This run uses the IHP SG13G2 PDK with a modified .lib file. The gates' delay, capacitance and power values were changed, so the results differ from those of the original IHP SG13G2. The other PDK files (.lef, .gds, wire RC) are unchanged.

`config.mk`:
```
export PLATFORM = ihp-sg13g2
export DESIGN_NAME = ser_tx_shift
export DESIGN_NICKNAME = d
export VERILOG_FILES = /design/src/rtl/ser_pkg.sv /design/src/rtl/ser_hold_buf.sv /design/src/rtl/ser_tx_shift.sv
export SDC_FILE = /design/constraint.sdc
export NUM_CORES = 1
export LEC_CHECK = 0
export ABC_CLOCK_PERIOD_IN_PS = 2200
export BUFFER_PORTS_ARGS = -buffer_cell sg13g2_buf_1
export CORE_ASPECT_RATIO = 1.5
export CORE_MARGIN = 20
export CORE_UTILIZATION = 30
export CTS_BUF_LIST = sg13g2_buf_16
export DETAILED_ROUTE_END_ITERATION = 16
export GPL_TIMING_DRIVEN = 0
export HOLD_SLACK_MARGIN = 0.15
export LIB_FILES = /design/modified/sg13g2_stdcell_typ_1p20V_25C.lib
export PLACE_DENSITY = 0.51
export SYNTH_ARGS = -nofsm -noshare
export SYNTH_HDL_FRONTEND = slang
export SYNTH_SLANG_ARGS = --single-unit
```
`constraint.sdc`:
```
create_clock -name clk -period 2.2 [get_ports clk]
set_input_delay 0.22 -clock clk [delete_from_list [all_inputs] [get_ports clk]]
set_output_delay 0.22 -clock clk [all_outputs]
set_load 0.02 [all_outputs]
```
`src/rtl/ser_pkg.sv`:
```
// Shared types and constants for the serial transmitter.
// Optional parity build: define SER_TX_PARITY_EN.
package ser_pkg;

  typedef enum logic {
    IDLE  = 1'b0,
    SHIFT = 1'b1
  } state_e;

  // Counter width, with headroom for a trailing parity bit.
  function automatic int cnt_w(input int w);
    return $clog2(w + 2);
  endfunction

  localparam logic IDLE_Q = 1'b0;

endpackage

```
`src/rtl/ser_hold_buf.sv`:
```
// One-entry holding register for ser_tx_shift.
// The ready flag is registered so it never depends on load_valid.
module ser_hold_buf #(
  parameter int WIDTH = 8
) (
  input  logic             clk,
  input  logic             reset,
  input  logic             wr_i,
  input  logic [WIDTH-1:0] din_i,
  input  logic             rd_i,
  output logic [WIDTH-1:0] dout_o,
  output logic             full_o,
  output logic             ready_o
);

  logic [WIDTH-1:0] data_q;
  logic             full_q, full_d;
  logic             ready_q;

  always_comb begin
    full_d = full_q;
    if (rd_i) full_d = 1'b0;
    if (wr_i) full_d = 1'b1;
  end

  always_ff @(posedge clk or negedge reset) begin
    if (!reset) begin
      data_q  <= '0;
      full_q  <= 1'b0;
      ready_q <= 1'b1;
    end else begin
      if (wr_i) data_q <= din_i;
      full_q  <= full_d;
      ready_q <= !full_d;
    end
  end

  assign dout_o  = data_q;
  assign full_o  = full_q;
  assign ready_o = ready_q;

endmodule

```
`src/rtl/ser_tx_shift.sv`:
```
// Parallel-to-serial transmitter with gapless word chaining.
// Define SER_TX_PARITY_EN to append an even-parity bit per frame.
module ser_tx_shift
  import ser_pkg::*;
#(
  parameter int WIDTH     = 8,
  parameter bit MSB_FIRST = 1'b1
) (
  input  logic             clk,
  input  logic             reset,
  input  logic [WIDTH-1:0] din,
  input  logic             load_valid,
  output logic             load_ready,
  output logic             q,
  output logic             q_valid,
  output logic             busy,
  output logic             done
);

  localparam int CNT_W = cnt_w(WIDTH);
`ifdef SER_TX_PARITY_EN
  localparam int FRAME = WIDTH + 1;
`else
  localparam int FRAME = WIDTH;
`endif
  localparam logic [CNT_W-1:0] LAST = CNT_W'(FRAME - 1);

  function automatic logic bit_of(input logic [WIDTH-1:0] w,
                                  input logic [CNT_W-1:0] i);
    logic b;
    b = 1'b0;
    for (int k = 0; k < WIDTH; k++)
      if (i == CNT_W'(k)) b = MSB_FIRST ? w[WIDTH-1-k] : w[k];
`ifdef SER_TX_PARITY_EN
    if (i == CNT_W'(WIDTH)) b = ^w;
`endif
    return b;
  endfunction

  state_e           state_q, state_d;
  logic [WIDTH-1:0] sh_q, sh_d;
  logic [CNT_W-1:0] cnt_q, cnt_d, nxt;
  logic             q_q, q_d;
  logic             qv_q, qv_d;
  logic             done_q, done_d;
  logic             acc, last, ld;
  logic [WIDTH-1:0] ld_w, hold_w;
  logic             hold_wr, hold_rd, hold_full;

  ser_hold_buf #(.WIDTH(WIDTH)) u_hold (
    .clk     (clk),
    .reset   (reset),
    .wr_i    (hold_wr),
    .din_i   (din),
    .rd_i    (hold_rd),
    .dout_o  (hold_w),
    .full_o  (hold_full),
    .ready_o (load_ready)
  );

  always_comb begin
    acc     = load_valid && load_ready;
    last    = (state_q == SHIFT) && (cnt_q == LAST);
    nxt     = cnt_q + 1'b1;
    state_d = state_q;
    sh_d    = sh_q;
    cnt_d   = cnt_q;
    q_d     = IDLE_Q;
    qv_d    = 1'b0;
    done_d  = 1'b0;
    hold_wr = 1'b0;
    hold_rd = 1'b0;
    ld      = 1'b0;
    ld_w    = din;
    unique case (1'b1)
      (state_q == IDLE): ld = acc;
      (state_q == SHIFT && !last): begin
        cnt_d   = nxt;
        q_d     = bit_of(sh_q, nxt);
        qv_d    = 1'b1;
        done_d  = (nxt == LAST);
        hold_wr = acc;
      end
      last: begin
        // Held word wins; the hold is empty whenever acc can be true.
        hold_rd = hold_full;
        ld      = hold_full || acc;
        ld_w    = hold_full ? hold_w : din;
        if (!ld) state_d = IDLE;
      end
      default: ;
    endcase
    if (ld) begin
      state_d = SHIFT;
      sh_d    = ld_w;
      cnt_d   = '0;
      q_d     = bit_of(ld_w, '0);
      qv_d    = 1'b1;
      done_d  = 1'b0;
    end
  end

  always_ff @(posedge clk or negedge reset) begin
    if (!reset) begin
      state_q <= IDLE;
      sh_q    <= '0;
      cnt_q   <= '0;
      q_q     <= IDLE_Q;
      qv_q    <= 1'b0;
      done_q  <= 1'b0;
    end else begin
      state_q <= state_d;
      sh_q    <= sh_d;
      cnt_q   <= cnt_d;
      q_q     <= q_d;
      qv_q    <= qv_d;
      done_q  <= done_d;
    end
  end

  assign q       = q_q;
  assign q_valid = qv_q;
  assign done    = done_q;
  assign busy    = (state_q == SHIFT) || hold_full;

endmodule

```
`ihp-sg13g2_excerpts/config.mk`:
```
# Excerpt of ihp-sg13g2/config.mk
# A value set with ?= is a default, which the design's own settings replace.
export DONT_USE_CELLS += \
sg13g2_lgcp_1 \
sg13g2_sighold \
sg13g2_slgcp_1 \
sg13g2_dfrbp_2
export MIN_ROUTING_LAYER    ?= Metal2
export MAX_ROUTING_LAYER    ?= Metal5
```
`ihp-sg13g2_excerpts/tech.lef`:
```
# Excerpt of ihp-sg13g2/lef/sg13g2_tech.lef
LAYER Metal1
  TYPE ROUTING ;
  DIRECTION HORIZONTAL ;
  PITCH 0.42 ;
  WIDTH 0.16 ;
END Metal1
LAYER Metal2
  TYPE ROUTING ;
  DIRECTION VERTICAL ;
  PITCH 0.48 ;
  WIDTH 0.20 ;
END Metal2
LAYER Metal3
  TYPE ROUTING ;
  DIRECTION HORIZONTAL ;
  PITCH 0.42 ;
  WIDTH 0.20 ;
END Metal3
LAYER Metal4
  TYPE ROUTING ;
  DIRECTION VERTICAL ;
  PITCH 0.48 ;
  WIDTH 0.20 ;
END Metal4
LAYER Metal5
  TYPE ROUTING ;
  DIRECTION HORIZONTAL ;
  PITCH 0.42 ;
  WIDTH 0.20 ;
END Metal5
# Excerpt of ihp-sg13g2/lef/sg13g2_stdcell.lef
SITE CoreSite
  CLASS CORE ;
  SIZE 0.48 BY 3.78 ;
END CoreSite
```
`ihp-sg13g2_excerpts/setRC.tcl`:
```
# Excerpt of ihp-sg13g2/setRC.tcl
# kohm/um and pF/um, for estimates until the routed wires are extracted.
set_layer_rc -layer Metal2 -resistance 2.53519E-03 -capacitance 1.69121E-04
set_layer_rc -layer Metal3 -resistance 1.54329E-03 -capacitance 1.82832E-04
set_layer_rc -layer Metal4 -resistance 6.31424E-04 -capacitance 1.66454E-04
set_layer_rc -layer Metal5 -resistance 6.84051E-04 -capacitance 8.57431E-05
set_wire_rc -signal -resistance 2.07259E-03 -capacitance 1.73072E-04
set_wire_rc -clock -resistance 2.48603E-03 -capacitance 1.44812E-04
```
`ihp-sg13g2_excerpts/modified/cells.lib`:
```
/* modified .lib (not the original values) */
/* Excerpt of the modified library that the flow read. It holds, for a selection of cell families,
   the type with the most total area after synthesis of run 1. Some cells of the worst setup path
   after layout of run 1 are included. Some of that path's arcs have their delay table, with only
   the index points near the path's slews and loads. The other tables are samples, cut to their
   first index points. Other cells, attributes and tables are omitted. */
/* /design/modified/sg13g2_stdcell_typ_1p20V_25C.lib (modified) */
library (sg13g2_stdcell_typ_1p20V_25C) {
  delay_model : table_lookup;
  capacitive_load_unit (1,pf);
  leakage_power_unit : "1pW";
  time_unit : "1ns";
  voltage_unit : "1V";
  nom_voltage : 1.2;
  power_lut_template (POWER_7x7ds1) {
    variable_1 : input_transition_time;
    variable_2 : total_output_net_capacitance;
  }
  lu_table_template (TIMING_DELAY_7x7ds1) {
    variable_1 : input_net_transition;
    variable_2 : total_output_net_capacitance;
  }
  power_lut_template (passive_POWER_7x1ds1) {
    variable_1 : input_transition_time;
  }
  cell (sg13g2_a21o_1) {
    area : 12.7008;
    cell_leakage_power : 144.049;
    pin (X) {
      direction : "output";
      function : "((A1*A2)+B1)";
      max_capacitance : 0.3;
      timing () {
        related_pin : "A1";
        timing_sense : positive_unate;
        timing_type : combinational;
        cell_rise (TIMING_DELAY_7x7ds1) {
          index_1 ("0.0186, 0.0966");
          index_2 ("0.001, 0.0234");
          values ( \
            "0.105807, 0.198413", \
            "0.152802, 0.245571" \
          );
        }
      }
    }
    pin (A1) {
      direction : "input";
      capacitance : 0.00184795;
    }
    pin (A2) {
      direction : "input";
      capacitance : 0.00190899;
    }
    pin (B1) {
      direction : "input";
      capacitance : 0.00178951;
    }
  }
  cell (sg13g2_and4_1) {
    area : 14.5152;
    cell_leakage_power : 65.3209;
    pin (X) {
      direction : "output";
      function : "(A*B*C*D)";
      max_capacitance : 0.3;
      timing () {
        related_pin : "A";
        timing_sense : positive_unate;
        timing_type : combinational;
        cell_rise (TIMING_DELAY_7x7ds1) {
          index_1 ("0.0186, 0.0966, 0.174");
          index_2 ("0.001, 0.0234");
          values ( \
            "0.159296, 0.27531", \
            "0.201404, 0.318378", \
            "0.235795, 0.354053" \
          );
        }
      }
    }
    pin (A) {
      direction : "input";
      capacitance : 0.00163514;
    }
    pin (B) {
      direction : "input";
      capacitance : 0.0017221;
    }
    pin (C) {
      direction : "input";
      capacitance : 0.00171892;
    }
    pin (D) {
      direction : "input";
      capacitance : 0.00172441;
    }
  }
  cell (sg13g2_buf_1) {
    area : 7.2576;
    pin (X) {
      direction : "output";
      function : "A";
      max_capacitance : 0.3;
      timing () {
        related_pin : "A";
        timing_sense : positive_unate;
        timing_type : combinational;
        cell_rise (TIMING_DELAY_7x7ds1) {
          index_1 ("0.0186, 0.0966");
          index_2 ("0.001, 0.0234, 0.039, 0.0648");
          values ( \
            "0.0501979, 0.116468, 0.16048, 0.233127", \
            "0.083804, 0.15072, 0.194804, 0.267337" \
          );
        }
      }
    }
    pin (A) {
      direction : "input";
      capacitance : 0.00203705;
    }
  }
  cell (sg13g2_buf_16) {
    area : 45.36;
    cell_leakage_power : 928.211;
    pin (X) {
      direction : "output";
      function : "A";
      max_capacitance : 4.8;
      timing () {
        related_pin : "A";
        timing_sense : positive_unate;
        timing_type : combinational;
        cell_rise (TIMING_DELAY_7x7ds1) {
          index_1 ("0.0186, 0.0966");
          index_2 ("0.001, 0.3744, 0.624");
          values ( \
            "0.0565293, 0.131241, 0.175743", \
            "0.0945461, 0.170464, 0.214871" \
          );
        }
      }
    }
    pin (A) {
      direction : "input";
      capacitance : 0.0153449;
    }
  }
  cell (sg13g2_dfrbpq_1) {
    area : 48.9888;
    cell_leakage_power : 352.256;
    pin (Q) {
      direction : "output";
      function : "IQ";
      max_capacitance : 0.3;
      timing () {
        related_pin : "CLK";
        timing_sense : non_unate;
        timing_type : rising_edge;
        cell_rise (TIMING_DELAY_7x7ds1) {
          index_1 ("0.0186, 0.0966");
          index_2 ("0.001, 0.0234");
          values ( \
            "0.176633, 0.250358", \
            "0.219088, 0.293463" \
          );
        }
      }
    }
    pin (CLK) {
      direction : "input";
      capacitance : 0.00227114;
      internal_power () {
        rise_power (passive_POWER_7x1ds1) {
          index_1 ("0.0186, 0.0966");
          values ( \
            "0.00883744, 0.0085284" \
          );
        }
      }
    }
    pin (D) {
      direction : "input";
      capacitance : 0.00116409;
    }
    pin (RESET_B) {
      direction : "input";
      capacitance : 0.00417106;
    }
    ff (IQ,IQN) {
      clear : "RESET_B'";
      clocked_on : "CLK";
      next_state : "D";
    }
  }
  cell (sg13g2_inv_1) {
    area : 5.4432;
    cell_leakage_power : 39.062;
    pin (Y) {
      direction : "output";
      function : "!(A)";
      max_capacitance : 0.3;
      timing () {
        related_pin : "A";
        timing_sense : negative_unate;
        timing_type : combinational;
        cell_rise (TIMING_DELAY_7x7ds1) {
          index_1 ("0.0186, 0.0966, 0.174");
          index_2 ("0.001, 0.0234, 0.039");
          values ( \
            "0.0201534, 0.083199, 0.125574", \
            "0.0390367, 0.124831, 0.168895", \
            "0.0484701, 0.157809, 0.207012" \
          );
        }
      }
    }
    pin (A) {
      direction : "input";
      capacitance : 0.00192119;
    }
  }
  cell (sg13g2_mux2_1) {
    area : 18.144;
    cell_leakage_power : 224.168;
    pin (X) {
      direction : "output";
      function : "(!S*A0)+(S*A1)";
      max_capacitance : 0.3;
      timing () {
        related_pin : "A0";
        timing_sense : positive_unate;
        timing_type : combinational;
        cell_rise (TIMING_DELAY_7x7ds1) {
          index_1 ("0.0186, 0.0966");
          index_2 ("0.001, 0.0234, 0.039");
          values ( \
            "0.125198, 0.23711, 0.307454", \
            "0.181476, 0.293915, 0.364412" \
          );
        }
      }
      internal_power () {
        related_pin : "S";
        rise_power (POWER_7x7ds1) {
          index_1 ("0.0186, 0.0966, 0.174");
          index_2 ("0.001, 0.0234, 0.039");
          values ( \
            "0.00889523, 0.00926822, 0.00929517", \
            "0.00880572, 0.0091598, 0.00921703", \
            "0.00877515, 0.00905984, 0.0091202" \
          );
        }
      }
    }
    pin (A0) {
      direction : "input";
      capacitance : 0.00186297;
    }
    pin (A1) {
      direction : "input";
      capacitance : 0.00193269;
    }
    pin (S) {
      direction : "input";
      capacitance : 0.00338371;
    }
  }
  cell (sg13g2_nand2_1) {
    area : 7.2576;
    cell_leakage_power : 67.4338;
    pin (Y) {
      direction : "output";
      function : "!(A*B)";
      max_capacitance : 0.3;
    }
    pin (A) {
      direction : "input";
      capacitance : 0.00242418;
    }
    pin (B) {
      direction : "input";
      capacitance : 0.00250162;
    }
  }
  cell (sg13g2_nand3_1) {
    area : 9.072;
    pin (Y) {
      direction : "output";
      function : "!(A*B*C)";
      max_capacitance : 0.3;
      timing () {
        related_pin : "A";
        timing_sense : negative_unate;
        timing_type : combinational;
        cell_fall (TIMING_DELAY_7x7ds1) {
          index_1 ("0.0966, 0.174, 0.3294, 0.6408");
          index_2 ("0.001, 0.0234");
          values ( \
            "0.111073, 0.34733", \
            "0.137013, 0.403726", \
            "0.173034, 0.497931", \
            "0.225357, 0.642702" \
          );
        }
      }
    }
    pin (A) {
      direction : "input";
      capacitance : 0.00241901;
    }
    pin (B) {
      direction : "input";
      capacitance : 0.00252797;
    }
    pin (C) {
      direction : "input";
      capacitance : 0.0025025;
    }
  }
  cell (sg13g2_nor2_2) {
    area : 10.8864;
    cell_leakage_power : 72.9788;
    pin (Y) {
      direction : "output";
      function : "!(A+B)";
      max_capacitance : 0.3;
      timing () {
        related_pin : "A";
        timing_sense : negative_unate;
        timing_type : combinational;
        cell_rise (TIMING_DELAY_7x7ds1) {
          index_1 ("0.0186, 0.0966, 0.174");
          index_2 ("0.001, 0.0234");
          values ( \
            "0.0650011, 0.175235", \
            "0.103501, 0.225882", \
            "0.123074, 0.265205" \
          );
        }
      }
    }
    pin (A) {
      direction : "input";
      capacitance : 0.00400429;
    }
    pin (B) {
      direction : "input";
      capacitance : 0.00386698;
    }
  }
  cell (sg13g2_o21ai_1) {
    area : 9.072;
    cell_leakage_power : 64.5864;
    pin (Y) {
      direction : "output";
      function : "!((A1+A2)*B1)";
      max_capacitance : 0.3;
      timing () {
        related_pin : "A2";
        timing_sense : negative_unate;
        timing_type : combinational;
        cell_rise (TIMING_DELAY_7x7ds1) {
          index_1 ("0.0186, 0.0966, 0.174, 0.3294, 0.6408");
          index_2 ("0.001, 0.0234, 0.039");
          values ( \
            "0.0912347, 0.337528, 0.505028", \
            "0.13712, 0.393108, 0.561157", \
            "0.169326, 0.4474, 0.616133", \
            "0.215789, 0.548328, 0.727004", \
            "0.284363, 0.709468, 0.921029" \
          );
        }
      }
      internal_power () {
        related_pin : "B1";
        rise_power (POWER_7x7ds1) {
          index_1 ("0.0186, 0.0966, 0.174");
          index_2 ("0.001, 0.0234");
          values ( \
            "0.00107021, 0.00139475", \
            "0.000973288, 0.00124559", \
            "0.00106699, 0.00115418" \
          );
        }
      }
    }
    pin (A1) {
      direction : "input";
      capacitance : 0.00313554;
    }
    pin (A2) {
      direction : "input";
      capacitance : 0.00310676;
    }
    pin (B1) {
      direction : "input";
      capacitance : 0.00298496;
    }
  }
  cell (sg13g2_or2_1) {
    area : 9.072;
    cell_leakage_power : 80.4265;
    pin (X) {
      direction : "output";
      function : "(A+B)";
      max_capacitance : 0.3;
      timing () {
        related_pin : "A";
        timing_sense : positive_unate;
        timing_type : combinational;
        cell_rise (TIMING_DELAY_7x7ds1) {
          index_1 ("0.0186, 0.0966, 0.174");
          index_2 ("0.001, 0.0234");
          values ( \
            "0.06764, 0.146809", \
            "0.112236, 0.192034", \
            "0.140996, 0.221837" \
          );
        }
      }
    }
    pin (A) {
      direction : "input";
      capacitance : 0.00227125;
    }
    pin (B) {
      direction : "input";
      capacitance : 0.00211335;
    }
  }
  cell (sg13g2_xnor2_1) {
    area : 14.5152;
    cell_leakage_power : 148.023;
    pin (Y) {
      direction : "output";
      function : "!(A^B)";
      max_capacitance : 0.3;
      timing () {
        related_pin : "A";
        timing_sense : non_unate;
        timing_type : combinational;
        cell_rise (TIMING_DELAY_7x7ds1) {
          index_1 ("0.0186, 0.0966");
          index_2 ("0.001, 0.0234, 0.039");
          values ( \
            "0.0848579, 0.290807, 0.431101", \
            "0.127823, 0.340989, 0.481851" \
          );
        }
      }
    }
    pin (A) {
      direction : "input";
      capacitance : 0.00545314;
    }
    pin (B) {
      direction : "input";
      capacitance : 0.00493566;
    }
  }
}
```
The following results are with the modified .lib, not the original.
# == The excerpt's cells in the synthesized netlist of run 1 ==
# synth_cells_by_type
cell,count,total_area_um2
dfrbpq_1,26,1273.7
mux2_1,22,399.2
o21ai_1,9,81.6
buf_16,1,45.4
nand2_1,5,36.3
nand3_1,4,36.3
inv_1,6,32.7
and4_1,2,29.0
a21o_1,2,25.4
nor2_2,2,21.8
or2_1,2,18.1
buf_1,2,14.5
xnor2_1,1,14.5
types not in the excerpt (11),15,239.5
all cells,99,2268.0

# == Cell delays on the worst setup path of the routed design of run 1 ==
# With extracted wires. A load is pins plus wire; the timer also models wire resistance, so a delay can differ from the table's value at that load.
# layout_path_start
kind,register to register
launch_clock_arrival_ns,0.1313
# layout_path_arcs
cell,pins,edges,input_wire_delay_ns,input_transition_ns,fanout,load_pF,arc_delay_ns,out_arrival_ns
dfrbpq_1,CLK to Q,rise to rise,0.0000,0.0207,1,0.0164,0.2285,0.3598
buf_16,A to X,rise to rise,0.0002,0.0844,3,0.0244,0.0933,0.4533
buf_1,A to X,rise to rise,0.0002,0.0232,8,0.0350,0.1513,0.6048
nand3_1,A to Y,rise to fall,0.0001,0.1496,2,0.0069,0.1967,0.8016
o21ai_1,A2 to Y,fall to rise,0.0000,0.1613,5,0.0198,0.3947,1.1962
nand3_1,A to Y,rise to fall,0.0001,0.3646,4,0.0169,0.4173,1.6137
o21ai_1,A2 to Y,fall to rise,0.0002,0.3468,1,0.0032,0.2526,1.8665
# layout_capture
arrival_ns,1.8665
required_ns,2.1454
path_slack_ns,0.2789

The following results are with the modified .lib, not the original.
==> results of run 1 <==
[per-stage QoR]
stage	total power, mW	utilization [%]	setup slack, ns	std cells
2_1_floorplan	1.16	-	0.773	99
3_3_place_gp	1.26	33.0	0.528	114
3_5_place_dp	1.28	33.7	0.281	121
4_1_cts	1.60	37.0	0.269	128
5_1_grt	1.66	37.0	0.0671	128
6_report	1.58	37.0	0.279	128
[per-layer routing]
metal	up-vias	wire (um)	track usage, %
Metal5	-	0	0
Metal4	0	28	0
Metal3	6	1600	5.01
Metal2	356	1850	7.62
Metal1	440	-	-
[cell usage after synthesis, drive strengths merged]
| cell | count |
|---|---|
| inv | 6 |
| nand3 | 4 |
| mux4 | 2 |
| nor3 | 1 |
| a21o | 2 |
| a221oi | 1 |
| dfrbpq | 26 |
| and4 | 2 |
| mux2 | 22 |
| and3 | 1 |
| nor4 | 2 |
| a21oi | 2 |
| buf | 4 |
| or2 | 2 |
| xor2 | 1 |
| nor2 | 2 |
| or3 | 1 |
| nand2 | 5 |
| nand3b | 2 |
| xnor2 | 1 |
| nand4 | 1 |
| o21ai | 9 |
[cell families after synthesis]
logic type,after synthesis
buf+inv,10
flops,26
simple gates,23
compound gates,14
mux,24
xor+xnor,2
[power breakdown]
part / switching, mW / total [mW] / internal [mW]
sequential: 0.0622 / 0.817 / 0.755
clock: 0.121 / 0.319 / 0.197
combinational: 0.205 / 0.448 / 0.243
total: 0.389 / 1.58 / 1.19
[critical path, stage by stage, from the launching register on]
cell and delay [ns]:
dfrbpq_1 0.23, buf_16 0.09, buf_1 0.15, nand3_1 0.20, o21ai_1 0.39, nand3_1 0.42, o21ai_1 0.25
[registers in the layout (all words and copies together), names as in the netlist]
register        count
u_hold.full_o       1
q_valid             1
u_hold.dout_o       8
state_q             1
sh_q                8
u_hold.ready_o      1
done                1
q                   1
cnt_q               4
[path summary, 6_finish.rpt]
kind	from	cells past startpoint	slack, ns	end
max	cnt_q[0]	6	0.28	cnt_q[1]
max reg2reg	cnt_q[0]	6	0.28	cnt_q[1]
min	din[1]	2	0.35	u_hold.dout_o[1]
min in group asynchronous	reset	3	0.52	cnt_q[2]
min reg2reg	sh_q[7]	1	0.36	sh_q[7]
max in group asynchronous	reset	3	1.54	cnt_q[1]
[layout make-up]
cell class	count	area share, %
plain buffers	4	3.13
clock buffers	5	8.51
clock inverters	2	0.408
inverters	6	1.23
multi-input cells	63	32.9
flip-flops and latches	26	47.8
repair buffers	22	5.99
==> results_dict.tcl, run 1 <==
set metrics [dict create \
    detail-route-antenna-nets 0 \
    crit_type "flip-flop to flip-flop" \
    worstPathMaxFanout 8 \
    cp-start-kind "flip-flop" \
    routed_wl_um 3480 \
    yosys.area_share.simple_pct 10.3 \
    worstPathArrival_ns 1.87 \
    dieArea_um2 16300 \
    maxCapViolations 0 \
    rows 27 \
    grt_pass1_vias 844 \
    p_leak_nw 209 \
    dr.pass1.iters 4 \
    antenna_found_initial 0 \
    cts_tree "built" \
    finalCritPeriodShare_pct 87.3 \
    antennaDiodeCount 0 \
    grt_pass1_wl_um 5340 \
    whs_ns 0.346 \
    max_freq_mhz 521 \
    ctsHoldBuffers 0 \
    yosysUniqueCellTypes 24 \
    synthDominantCellAreaShare_pct 56.2 \
    h-tree-depth 2 \
    grt_overflow 0 \
    syn2layout_area_growth_pct 17.5 \
    yosysSeqAreaShare_pct 56.2 \
    synth_xor_area_share_pct 1.28 \
    finalSetupViolations 0 \
    drtIter0Drc 20 \
    grt_usage_pct 3.08 \
    totalNegativeSetupSlack_ns 0 \
    hold_viol 0 \
    yosys_warnings 1 \
    start_util_pct 31.5 \
    grt_setup_unrepaired "no" \
    portBuffers 15 \
    grt_max_degree 9 \
    relSlewSlack_pct 85.1 \
    nFillCells 448 \
    drc 0 \
    die_y_um 146 \
    cp-end-kind "flip-flop" \
    wl_per_cell_um 27.1 \
    syn_avg_cell_area_um2 22.9 \
    synth_comb_area_leader "multiplexers" \
    clock_latency_ns 0.13 \
    cts_resized 0 \
    synth_compound_area_share_pct 6.16 \
    final_common_cell "dfrbpq_1" \
    drv_slew 0 \
    cts_setup_buffers 0 \
    tap_cells 0 \
    finClkSkew_ns 0.00207 \
    status "complete, no violations" \
    gp_congestion 0.488 \
    p_per_area_nw_per_um2 594 \
    worst_slew_pin_slew_ns 0.373 \
    die_w_um 111 \
    vias_per_cell 6.27 \
    multi_input_area_um2 878 \
    synthMuxAreaShare_pct 21.0 \
    yosys.area.top_type "dfrbpq_1" \
    final_cell_mix "dfrbpq_1 (26), buf_1 (24), mux2_1 (22)" \
    synth_area_leaders "dfrbpq_1 (56%), mux2_1 (18%), o21ai_1 (3.6%)" \
    dpl.hpwl_um 2620 \
    drive_gt1_share_pct 7.03 \
    cts.path.max_buffers 2 \
    timing.final.crit_period_ns 1.92 \
    core_um2 7200 \
    drv_fanout 0 \
    clock_sinks 26 \
    clkTransAtPathRegs_ns 0.02 \
    cts_root_buf "buf_16" \
    ios 16 \
    hp-class "primary input to flip-flop" \
    syn_nets 110 \
    synth.ff_latch_count 26 \
    synthCells 99 \
    dpl_cell_area_um2 2430 \
    layout.area.seq_um2 1270 \
    final_cell_area_um2 2670 \
    syn_area_um2 2270 \
    fin_nets 139 \
    ir_worst_vdd_uv 2590 \
    required_ns 2.15 \
    vias 802 \
    cts_made_buffers 5 \
]
No activity file was read; power rests on OpenSTA's default activity.
==> inputs of run 2 (changes only) <==
--- a/config.mk
+++ b/config.mk
@@ -6,16 +6,17 @@
 export NUM_CORES = 1
 export LEC_CHECK = 0
 export ABC_CLOCK_PERIOD_IN_PS = 2200
-export BUFFER_PORTS_ARGS = -buffer_cell sg13g2_buf_1
 export CORE_ASPECT_RATIO = 1.5
 export CORE_MARGIN = 20
 export CORE_UTILIZATION = 30
 export CTS_BUF_LIST = sg13g2_buf_16
 export DETAILED_ROUTE_END_ITERATION = 16
+export DONT_BUFFER_PORTS = 1
 export GPL_TIMING_DRIVEN = 0
 export HOLD_SLACK_MARGIN = 0.15
 export LIB_FILES = /design/modified/sg13g2_stdcell_typ_1p20V_25C.lib
-export PLACE_DENSITY = 0.51
+export PLACE_DENSITY = 0.49
+export RECOVER_POWER = 25
 export SYNTH_ARGS = -nofsm -noshare
 export SYNTH_HDL_FRONTEND = slang
 export SYNTH_SLANG_ARGS = --single-unit
The following results are with the modified .lib, not the original.
==> results_dict.tcl, run 2 (synthesis results as in run 1) <==
set metrics [dict create \
    status "complete, no violations" \
    start_util_pct 31.5 \
    h-tree-depth 2 \
    grt_setup_unrepaired "no" \
    tap_cells 0 \
    drv_slew 0 \
    timing.final.crit_period_ns 1.94 \
    dr.pass1.iters 2 \
    p_per_area_nw_per_um2 619 \
    dpl.cell_count 101 \
    drv_fanout 0 \
    clock_sinks 26 \
    finClkSkew_ns 0.00174 \
    drtIter0Drc 12 \
    slowest_stage "o21ai_1" \
    path_cells "buf_16 > buf_1 > nand3_1 > o21ai_1 > nand3_1 > o21ai_1" \
    grt_max_degree 27 \
    drc 0 \
    cpLargestDelayFamily "compound AO/OA/AOI/OAI gates" \
    whs_ns 0.197 \
    final_common_cell "dfrbpq_1" \
    critPathBufInv 2 \
    required_ns 2.14 \
    final_cells 108 \
    wl_per_cell_um 29.7 \
    antennaDiodeCount 0 \
    ir_worst_vdd_uv 8220 \
    die_w_um 111 \
    detail-route-antenna-nets 0 \
    cts.path.max_buffers 2 \
    antenna_found_initial 0 \
    worstPathMaxFanout 8 \
    grt_pass1_wl_um 5150 \
    grt_pass1_vias 798 \
    gp_congestion 0.491 \
    dpl.hpwl_um 2360 \
    relSlewSlack_pct 84.5 \
    cts_root_buf "buf_16" \
    fin_nets 119 \
    finalSetupViolations 0 \
    drive_gt1_share_pct 8.33 \
    max_freq_mhz 516 \
    ff2ff_setup_slack_ns 0.26 \
    cts_setup_buffers 0 \
    rows 27 \
    dieArea_um2 16300 \
    syn2layout_area_growth_pct 11.1 \
    grt_overflow 0 \
    final_cell_mix "dfrbpq_1 (26), mux2_1 (22), o21ai_1 (9)" \
    ios 16 \
    vias 743 \
    max_stage_delay_ns 0.41 \
    cts_resized 0 \
    maxCapViolations 0 \
    cts_made_buffers 5 \
    clock_latency_ns 0.13 \
    finalCritPeriodShare_pct 88.1 \
    vias_per_cell 6.88 \
    cts_tree "built" \
    ctsHoldBuffers 0 \
    portBuffers 0 \
    hold_viol 0 \
    worstPathArrival_ns 1.88 \
    cp-start-kind "flip-flop" \
    core_um2 7200 \
    hp-class "primary input to async pin" \
    die_y_um 146 \
    totalNegativeSetupSlack_ns 0 \
    p_leak_nw 215 \
    clkTransAtPathRegs_ns 0.02 \
    crit_type "flip-flop to flip-flop" \
    cp-end-kind "flip-flop" \
    nFillCells 452 \
    worst_slew_pin_slew_ns 0.390 \
    routed_wl_um 3210 \
    grt_usage_pct 2.98 \
]
-- run 2: final cells by class --
type / count / area [um2] / share of cell area [%]
inverters: 6 / 32.7 / 1.30
clock buffers: 5 / 227 / 9.00
repair buffers: 2 / 14.5 / 0.576
multi-input cells: 63 / 878 / 34.8
clock inverters: 2 / 10.9 / 0.432
flip-flops and latches: 26 / 1270 / 50.5
plain buffers: 4 / 83.5 / 3.31
-- run 2: power by group --
part | internal, mW | switching, mW | total, mW
clock | 0.197 | 0.120 | 0.317
combinational | 0.235 | 0.180 | 0.415
sequential | 0.755 | 0.0732 | 0.828
total | 1.19 | 0.373 | 1.56
-- run 2: path summary, 6_finish.rpt --
| path | start | end | cells after the start |
|---|---|---|---|
| worst max-delay path | cnt_q[0] | cnt_q[1] | 6 |
| worst min-delay path | reset | u_hold.dout_o[6] | 0 |
| worst max register to register | cnt_q[0] | cnt_q[1] | 6 |
| worst min register to register | sh_q[7] | sh_q[7] | 1 |
| max in group asynchronous | reset | done | 0 |
| min in group clk | din[3] | u_hold.dout_o[3] | 1 |
-- run 2: routing by layer --
layer	part of all wire [%]	track usage, %	vias to the layer above	routed length [um]
Metal1	-	-	401	-
Metal3	48	5.04	2	1540
Metal5	0	0	-	0
Metal4	0.50	0	0	16
Metal2	51	7.12	340	1650
-- run 2: per-stage QoR --
stage | setup WS, ns | instance area (um2) | total power, mW | utilization (%)
6_report | 0.261 | 2520 | 1.56 | 35.0
5_1_grt | 0.00881 | 2520 | 1.65 | 35.0
4_1_cts | 0.216 | 2520 | 1.58 | 35.0
3_5_place_dp | 0.231 | 2280 | 1.26 | 31.7
3_3_place_gp | 0.509 | 2270 | 1.24 | 31.5
2_1_floorplan | 0.773 | 2270 | 1.16 | -
-- run 2: worst register-to-register path, stage by stage (launching register included) --
cell,delay (ns)
dfrbpq_1,0.23
buf_16,0.09
buf_1,0.15
nand3_1,0.19
o21ai_1,0.41
nand3_1,0.41
o21ai_1,0.26
